File: src/rtl/uart_pkg.sv
// uart_pkg
// Shared definitions for the UART blocks. This package holds the receiver state encoding,
// the default bit period for 115200 baud at 100 MHz, and the frame width that the holding
// register and the future transmitter also use.
`timescale 1ns/1ps
package uart_pkg;

   // 100 MHz / 115200 baud
   localparam int unsigned CLKS_PER_BIT = 868;

   // Data bits per frame; the holding register is this wide
   localparam int unsigned DATA_BITS = 8;

   typedef enum logic [2:0] {
      IDLE,
      START,
      DATA,
      STOP,
      BREAK
   } rx_state_t;

endpackage

File: src/rtl/sync_2ff.sv
// sync_2ff
// Two-flop synchronizer for a single asynchronous input. Both flops reset to RESET_VAL so
// that the synchronized output shows the line's idle level straight out of reset. The TX
// block can reuse it as well.
//
// Ports:
//   clk    destination clock
//   reset  asynchronous, active-low reset
//   d      asynchronous input
//   q      synchronized output (second flop)
`timescale 1ns/1ps
module sync_2ff #(
   parameter logic RESET_VAL = 1'b1
) (
   input  logic clk,
   input  logic reset,
   input  logic d,
   output logic q
);

   logic meta;

   always_ff @(posedge clk or negedge reset) begin
      if (!reset) begin
         meta <= RESET_VAL;
         q    <= RESET_VAL;
      end else begin
         meta <= d;
         q    <= meta;
      end
   end

endmodule

File: src/rtl/uart_rx.sv
// uart_rx
// 8N1 asynchronous serial receiver, LSB first. Each bit is sampled once, in the middle of
// its bit period. A good frame loads rx_data and pulses rx_valid for one cycle. A low stop
// bit pulses frame_err for one cycle, and the FSM then waits for the line to go high again
// so that a held-low line is not read again as a new start bit.
//
// Ports:
//   clk        system clock, rising edge
//   reset      asynchronous, active-low reset
//   rx         serial line, asynchronous to clk, idle high
//   rx_data    last correctly framed byte; holds until the next good frame
//   rx_valid   one-cycle pulse when rx_data updates
//   frame_err  one-cycle pulse when the stop bit is sampled low
//   busy       high whenever the FSM is not in IDLE
`timescale 1ns/1ps
module uart_rx #(
   parameter int unsigned CLKS_PER_BIT = uart_pkg::CLKS_PER_BIT,
   parameter int unsigned DATA_BITS    = uart_pkg::DATA_BITS
) (
   input  logic                 clk,
   input  logic                 reset,
   input  logic                 rx,
   output logic [DATA_BITS-1:0] rx_data,
   output logic                 rx_valid,
   output logic                 frame_err,
   output logic                 busy
);

   import uart_pkg::*;

   localparam int unsigned CNT_W = $clog2(CLKS_PER_BIT);
   localparam int unsigned IDX_W = $clog2(DATA_BITS + 1);

   localparam logic [CNT_W-1:0] CNT_LAST = CNT_W'(CLKS_PER_BIT - 1);
   localparam logic [CNT_W-1:0] CNT_HALF = CNT_W'((CLKS_PER_BIT - 1) / 2);
   localparam logic [IDX_W-1:0] IDX_LAST = IDX_W'(DATA_BITS - 1);

   logic                 rx_s;
   rx_state_t            state;
   logic [CNT_W-1:0]     cnt;
   logic [IDX_W-1:0]     bit_idx;
   logic [DATA_BITS-1:0] shreg;

   sync_2ff #(
      .RESET_VAL(1'b1)
   ) u_sync (
      .clk  (clk),
      .reset(reset),
      .d    (rx),
      .q    (rx_s)
   );

   always_ff @(posedge clk or negedge reset) begin
      if (!reset) begin
         state     <= IDLE;
         cnt       <= '0;
         bit_idx   <= '0;
         shreg     <= '0;
         rx_data   <= '0;
         rx_valid  <= 1'b0;
         frame_err <= 1'b0;
      end else begin
         // Pulses last one cycle unless a branch below sets them again
         rx_valid  <= 1'b0;
         frame_err <= 1'b0;

         case (state)
            IDLE: begin
               if (!rx_s) begin
                  cnt   <= '0;
                  state <= START;
               end
            end

            START: begin
               // Check the start bit again at half a bit period to reject glitches
               if (cnt == CNT_HALF) begin
                  if (rx_s) begin
                     state <= IDLE;
                  end else begin
                     cnt     <= '0;
                     bit_idx <= '0;
                     state   <= DATA;
                  end
               end else begin
                  cnt <= cnt + 1'b1;
               end
            end

            DATA: begin
               if (cnt == CNT_LAST) begin
                  // Right shift: the first bit received ends up in the LSB
                  shreg   <= {rx_s, shreg[DATA_BITS-1:1]};
                  bit_idx <= bit_idx + 1'b1;
                  cnt     <= '0;
                  if (bit_idx == IDX_LAST) begin
                     state <= STOP;
                  end
               end else begin
                  cnt <= cnt + 1'b1;
               end
            end

            STOP: begin
               // Return at mid-stop-bit so that a back-to-back start edge is caught
               if (cnt == CNT_LAST) begin
                  cnt <= '0;
                  if (rx_s) begin
                     rx_data  <= shreg;
                     rx_valid <= 1'b1;
                     state    <= IDLE;
                  end else begin
                     frame_err <= 1'b1;
                     state     <= BREAK;
                  end
               end else begin
                  cnt <= cnt + 1'b1;
               end
            end

            BREAK: begin
               if (rx_s) begin
                  state <= IDLE;
               end
            end

            default: begin
               state <= IDLE;
            end
         endcase
      end
   end

   // Decoded straight from the state register, so busy falls on the same edge as the
   // rx_valid pulse
   assign busy = (state != IDLE);

endmodule

File: config.mk
export PLATFORM = asap7
export DESIGN_NAME = uart_rx
export DESIGN_NICKNAME = d
export VERILOG_FILES = /design/src/rtl/uart_pkg.sv /design/src/rtl/sync_2ff.sv /design/src/rtl/uart_rx.sv
export SDC_FILE = /design/constraint.sdc
export NUM_CORES = 1
export LEC_CHECK = 0
export BUFFER_PORTS_ARGS = -buffer_cell BUFx2_ASAP7_75t_R
export CAP_MARGIN = 20
export CORE_MARGIN = 1.2
export CORE_UTILIZATION = 55
export CORNER = TC
export CTS_BUF_LIST = BUFx8_ASAP7_75t_R
export CTS_CLUSTER_SIZE = 30
export DETAILED_ROUTE_END_ITERATION = 6
export PLACE_DENSITY = 0.75
export SLEW_MARGIN = 20
export SYNTH_ARGS = -nofsm -noshare
export SYNTH_HDL_FRONTEND = slang
export SYNTH_SLANG_ARGS = --single-unit
File: constraint.sdc
# times in ps, capacitances in fF
create_clock -name clk -period 569 [get_ports clk]
set_input_delay 28.45 -clock clk [delete_from_list [all_inputs] [get_ports clk]]
set_output_delay 28.45 -clock clk [all_outputs]
set_load 3 [all_outputs]
==> results.json, run 1 <==
{
  "status": "complete, no violations",
  "grt_pass1_wl_um": 759,
  "path_class": "reg -> reg",
  "timing.rr.end": "rx_data[6]",
  "ys_seq_area_frac": 0.508,
  "synth_seq_cells": 37,
  "power.density_mw_per_mm2": 3300,
  "gp_congestion": 0.514,
  "nets": 247,
  "antenna_cells": 0,
  "io_pins": 14,
  "syn_area_per_cell_um2": 0.144,
  "period_share": 0.551,
  "grt_max_degree": 38,
  "numPortBuffers": 13,
  "reg2reg_depth": 5,
  "gr-usage-m2": 0.133,
  "clkSlewWorstSetupHoldPaths_ps": 15,
  "finalPower_mw": 0.106,
  "ys_warn_count": 1,
  "finalClockSkew_ps": 2.38,
  "startpoint_type": "flip-flop",
  "r2r-start": "cnt[3]",
  "cts_tree": "built",
  "hold_class": "in -> async",
  "root_buffer": "BUFx8",
  "ctsResizeCount": 0,
  "netlist.area_leader.share": 0.508,
  "crit_path_end_kind": "flip-flop",
  "slew_violations": 0,
  "use_m3": 0.148,
  "cts_made_buffers": 5,
  "syn2layout_area_growth_pct": 16.5,
  "remaining_drc_errors": 0,
  "r2r_slack_ps": 255,
  "cts_hold_buf": 2,
  "grt_overflow_total": 0,
  "placementRows": 25,
  "dr_total_vias": 1860,
  "die_y_um": 9.48,
  "stdcell_count": 295,
  "grt_pass1_vias": 1685,
  "rsz0062_at_grt": "no",
  "start_util": 0.582,
  "clock_path_buffers": 2,
  "postRouteAntennaNets": 0,
  "synth_area_um2": 27.6,
  "die-area_um2": 89.9,
  "syn_inst": 192,
  "wl_um": 450,
  "cp_max_fo": 17,
  "max_freq_mhz": 3190,
  "drt_iter0_drc": 24,
  "max_cap_viol_count": 0,
  "post-cts-setup-buffers": 0,
  "peakVddDrop_uv": 880,
  "core_area_um2": 47.4,
  "worst_slew_margin_rel": 0.494,
  "via_per_inst": 6.31,
  "required_ps": 598,
  "numClockSinks": 37,
  "p_leak_nw": 24.8,
  "synth_largest_area_cell": "DFFASRHQNx1",
  "htree_levels": 2,
  "wl_per_cell_um": 1.53,
  "use_m4": 0.0242,
  "worst_pin_slew_ps": 162,
  "dp_hpwl_um": 337,
  "grt_usage": 0.0665,
  "synthTopCellsByArea": "DFFASRHQNx1 (51%), OA21x2 (7.4%), AO21x1 (5.4%), INVx1 (5.2%), NAND2x1 (4.8%)",
  "timing.final.hold_violations": 0,
  "arrival_ps": 343,
  "fin_crit_ps": 314,
  "dp.cells": 285,
  "clk_latency_ps": 47,
  "finalSetupTns_ps": 0,
  "synth.distinct_cells": 28,
  "grt_busiest_layer": "M3",
  "fp.dieW_um": 9.48,
  "setup_viol": 0,
  "drive_gt1_frac": 0.265,
  "first_pass_iters": 4
}
==> cells by family (layout without fill, tap and decap cells) <==
family                 after synthesis  in the layout  share of synthesized area
AO/OA/AOI/OAI                       63             63                      0.242
AND/OR/NAND/NOR                     51             51                      0.169
buffers and inverters               39             56                     0.0740
flip-flops                          37             37                      0.508
other                                1             37                    0.00158
XOR/XNOR                             1              1                    0.00581
==> power breakdown <==
part / internal (mW) / switching [mW] / total, mW
logic: 0.000848 / 0.00365 / 0.00452
clock network: 0.0311 / 0.0255 / 0.0566
registers: 0.0447 / 0.000246 / 0.0450
total: 0.0766 / 0.0294 / 0.106
==> layout by cell type, fill, tap and decap left out, drive strengths merged <==
cell       count
NAND2         15
AO22           3
AND3           6
INV           36
OA211          3
TIEHI         37
OR5            2
OR4            3
AO21          18
AND4           3
OR3            4
BUF           20
OA21          20
AOI21         11
OR2            5
XOR2           1
AO32           6
DFFASRHQN     37
NOR2           5
AO221          2
AND2           8
==> area by class of cell <==
class | instances | area (um^2)
fill | 255 | 15.2
timing repair buffer | 15 | 1.09
clock buffer | 5 | 0.875
multi-input combinational | 115 | 11.5
tap | 50 | 1.46
clock inverter | 3 | 0.160
sequential | 37 | 14.0
tie | 37 | 1.62
inverter | 33 | 1.44
==> Yosys cell counts <==
library cell and n:
AO32x1 6, AO221x1 2, NAND2x1 15, TIEHIx1 1, BUFx4f 1, AOI21x1 11, BUFx6f 1, OR4x1 2
AND2x2 8, OA211x2 3, BUFx4 1, OA21x2 20, OR5x2 2, AO21x1 17, INVx1 33, AND3x1 6
XOR2x2 1, AND4x1 3, OR4x2 1, DFFASRHQNx1 37, BUFx3 1, AO22x1 1, AO22x2 2, BUFx2 2
OR2x2 5, NOR2x1 5, AO21x2 1, OR3x1 4
==> flip-flops by register name, indices dropped and copies added (netlist names) <==
| name | cells |
|---|---|
| state | 3 |
| bit_idx | 4 |
| u_sync.meta | 1 |
| u_sync.q | 1 |
| cnt | 10 |
| frame_err | 1 |
| rx_data | 8 |
| shreg | 8 |
| rx_valid | 1 |
==> stage by stage <==
stage,setup slack [ps],hold slack (ps),util,instance area (um^2)
after global placement,263,33.8,0.654,31.0
final,255,8.00,0.679,32.2
after CTS,257,11.3,0.679,32.2
after floorplan,286,1.78,-,29.2
after global routing,245,12.9,0.679,32.2
after detailed placement,257,33.9,0.654,31.0
==> metal layers <==
| metal | wire length [um] | part of all wire |
|---|---|---|
| M7 | 0 | 0 |
| M6 | 0 | 0 |
| M5 | 6 | 0.013 |
| M4 | 38 | 0.084 |
| M3 | 251 | 0.56 |
| M2 | 153 | 0.34 |
==> critical path: stages, from the launching register on <==
cell         delay [ps]
DFFASRHQNx1          69
NAND2x1              15
OR5x2                59
NOR2x1               21
AND3x1               85
OA21x2               43
==> how the worst max path moves through the flow <==
stage / startpoint / to / cells past startpoint
final: cnt[3] / rx_data[6] / 5
after detailed placement: cnt[3] / rx_data[6] / 5
after global routing: cnt[3] / rx_data[6] / 5
after global placement: cnt[3] / rx_data[7] / 5
after floorplan: cnt[0] / cnt[9] / 6
after CTS: cnt[3] / rx_data[6] / 5
Note: power is estimated with default switching activity, not from simulation.
==> run 2: changes to the inputs <==
--- a/config.mk
+++ b/config.mk
@@ -13,7 +13,7 @@
 export CTS_BUF_LIST = BUFx8_ASAP7_75t_R
 export CTS_CLUSTER_SIZE = 30
 export DETAILED_ROUTE_END_ITERATION = 6
-export PLACE_DENSITY = 0.75
+export PLACE_DENSITY = 0.78
 export SLEW_MARGIN = 20
 export SYNTH_ARGS = -nofsm -noshare
 export SYNTH_HDL_FRONTEND = slang
==> constraint.sdc (replaced) <==
# times in ps, capacitances in fF
create_clock -name clk -period 270 [get_ports clk]
set_input_delay 13.5 -clock clk [delete_from_list [all_inputs] [get_ports clk]]
set_output_delay 13.5 -clock clk [all_outputs]
set_load 3 [all_outputs]
==> run 2 against run 1 <==
Largest cell class unchanged; highest routed layer unchanged; critical endpoint is now bit_idx[2]; fmax rose by 13%; critical path depth up 1; sequential share of layout area decreased by 3.3 points; the flow now finishes with violations (setup timing); cell area is 8.2% higher; critical path type unchanged; clock power is 120% higher; die area unchanged.
==> results.json, run 2 (same netlist as run 1, synthesis figures left out) <==
{
  "placed_cell_area_um2": 32.8,
  "start_util": 0.582,
  "period_share": 1.02,
  "drive_gt1_frac": 0.354,
  "nFillCells": 271,
  "wl_um": 473,
  "multi_input_area_um2": 11.7,
  "remaining_drc_errors": 0,
  "postRouteAntennaNets": 0,
  "grt_max_degree": 38,
  "status": "finished, violations left",
  "io_pins": 14,
  "fp.dieW_um": 9.48,
  "reg2reg_depth": 6,
  "swShare": 0.288,
  "placementRows": 25,
  "antenna_cells": 0,
  "via_per_inst": 6.29,
  "crit_chain": "INVx1 -> OR5x2 -> OR2x6 -> AO221x2 -> NOR2x1 -> AO22x2",
  "utilization": 0.734,
  "final_area_um2": 34.8,
  "pwr-share-seq": 0.412,
  "dp_hpwl_um": 348,
  "violations": "setup timing",
  "htree_levels": 2,
  "max_cap_viol_count": 0,
  "grt_pass1_vias": 1783,
  "peakVddDrop_uv": 2940,
  "top_register": "cnt",
  "slew_violations": 0,
  "wl_per_cell_um": 1.47,
  "gp_congestion": 0.535,
  "timing.final.hold_violations": 0,
  "final_cell_mix": "DFFASRHQNx1 (37), TIEHIx1 (37), INVx1 (32), BUFx3 (21), OA21x2 (20)",
  "cp_max_fo": 6,
  "power_frac_comb": 0.047,
  "power.density_mw_per_mm2": 6590,
  "fin_crit_ps": 276,
  "core_area_um2": 47.4,
  "grt_pass1_wl_um": 794,
  "p_leak_nw": 30.7,
  "slowest_delay_ps": 64,
  "drt_iter0_drc": 52,
  "pwr-share-clk": 0.542,
  "first_pass_iters": 3,
  "hold_ws_ps": 8.35,
  "seqCellArea_um2": 14.0,
  "finalClockSkew_ps": 2.57,
  "arrival_ps": 307,
  "p_sw_mw": 0.0661,
  "root_buffer": "BUFx8",
  "cts_made_buffers": 5,
  "die_y_um": 9.48,
  "hold_class": "in -> async",
  "worst_pin_slew_ps": 165,
  "rsz0062_at_grt": "yes",
  "clk_latency_ps": 47,
  "worst_slew_margin_rel": 0.484,
  "required_ps": 301,
  "slowest_stage": "DFFASRHQNx1",
  "cellInternalPower_mw": 0.163,
  "path_class": "reg -> reg",
  "die-area_um2": 89.9,
  "wl_m4_um": 53,
  "dp.cells": 304,
  "grt_overflow_total": 0,
  "stdcell_count": 321,
  "dr_total_vias": 2018,
  "clock_path_buffers": 2,
  "setup_ws_ps": -6.36,
  "cts_tree": "built",
  "m2Wirelength_um": 170,
  "largest_reg_flops": 10,
  "startpoint_type": "flip-flop",
  "clkSlewWorstSetupHoldPaths_ps": 15,
  "numPortBuffers": 13,
  "setup_viol": 2,
  "numClockSinks": 37,
  "nets": 273,
  "crit_path_end_kind": "flip-flop",
  "reg_top3": "cnt x10, rx_data x8, shreg x8",
  "syn2layout_area_growth_pct": 26.0,
  "grt_usage": 0.0694,
  "max_freq_mhz": 3620,
  "dr_wl_m3_um": 237
}
run 2: cell count changes in the layout (fill, tap and decap cells not counted), sizes merged:
| cell | before | now |
|---|---|---|
| BUF | 20 | 46 |
run 2: repair_timing:
action,in CTS,in global routing
setup buffers,4,0
pin swaps,6,2
gates resized for setup,2,5
hold buffers,3,1
hold endpoints to repair,36,1
endpoints found under the setup margin,9,12
gates cloned,0,1
run 2: routing by layer:
layer	up-vias	share of wire	GRT usage
M6	0	0	0
M4	13	0.11	0.0215
M5	0	0.025	0.0237
M3	121	0.50	0.134
M7	-	0	0
M2	1117	0.36	0.161
M1	767	-	-
run 2: layout make-up:
| type | count | area share |
|---|---|---|
| clock inverters | 3 | 0.00587 |
| multi-input cells | 115 | 0.335 |
| repair buffers | 41 | 0.100 |
| inverters | 33 | 0.0419 |
| flip-flops and latches | 37 | 0.403 |
| tie cells | 37 | 0.0465 |
| clock buffers | 5 | 0.0251 |
| well taps | 50 | 0.0419 |
run 2: worst max-delay path, delay by kind of cell, from the launching register on:
kind | cells | cell delay (ps)
AND/OR/NAND/NOR | 3 | 110
AO/OA/AOI/OAI | 2 | 67
flip-flops | 1 | 64
buffers and inverters | 1 | 18
run 2: power by group through the flow:
stage / logic, mW / clock network, mW / registers, mW
floorplan: 0.00524 / 0 / 0.0970
global placement: 0.00940 / 0 / 0.0968
global route: 0.0115 / 0.131 / 0.0944
finish: 0.0107 / 0.124 / 0.0945
CTS: 0.0102 / 0.125 / 0.0945
detailed placement: 0.00942 / 0 / 0.0969
run 2: path summary, 6_finish.rpt:
kind                       slack, ps     endpoint   startpoint
hold reg to reg                   46     u_sync.q  u_sync.meta
max in group asynchronous        188  u_sync.meta        reset
setup / recovery                  -6   bit_idx[2]       cnt[4]
setup reg to reg                  -6   bit_idx[2]       cnt[4]
hold / removal                     8   rx_data[6]        reset
min in group clk                  18  u_sync.meta           rx
run 2: through the flow:
step                power (mW)  TNS [ps]  worst slack [ps]
CTS                      0.230     -12.2             -6.39
global placement         0.106     -11.6             -4.04
finish                   0.229     -12.2             -6.36
global route             0.237     -43.6             -12.0
floorplan                0.102     -17.5             -11.2
detailed placement       0.106     -31.6             -7.24
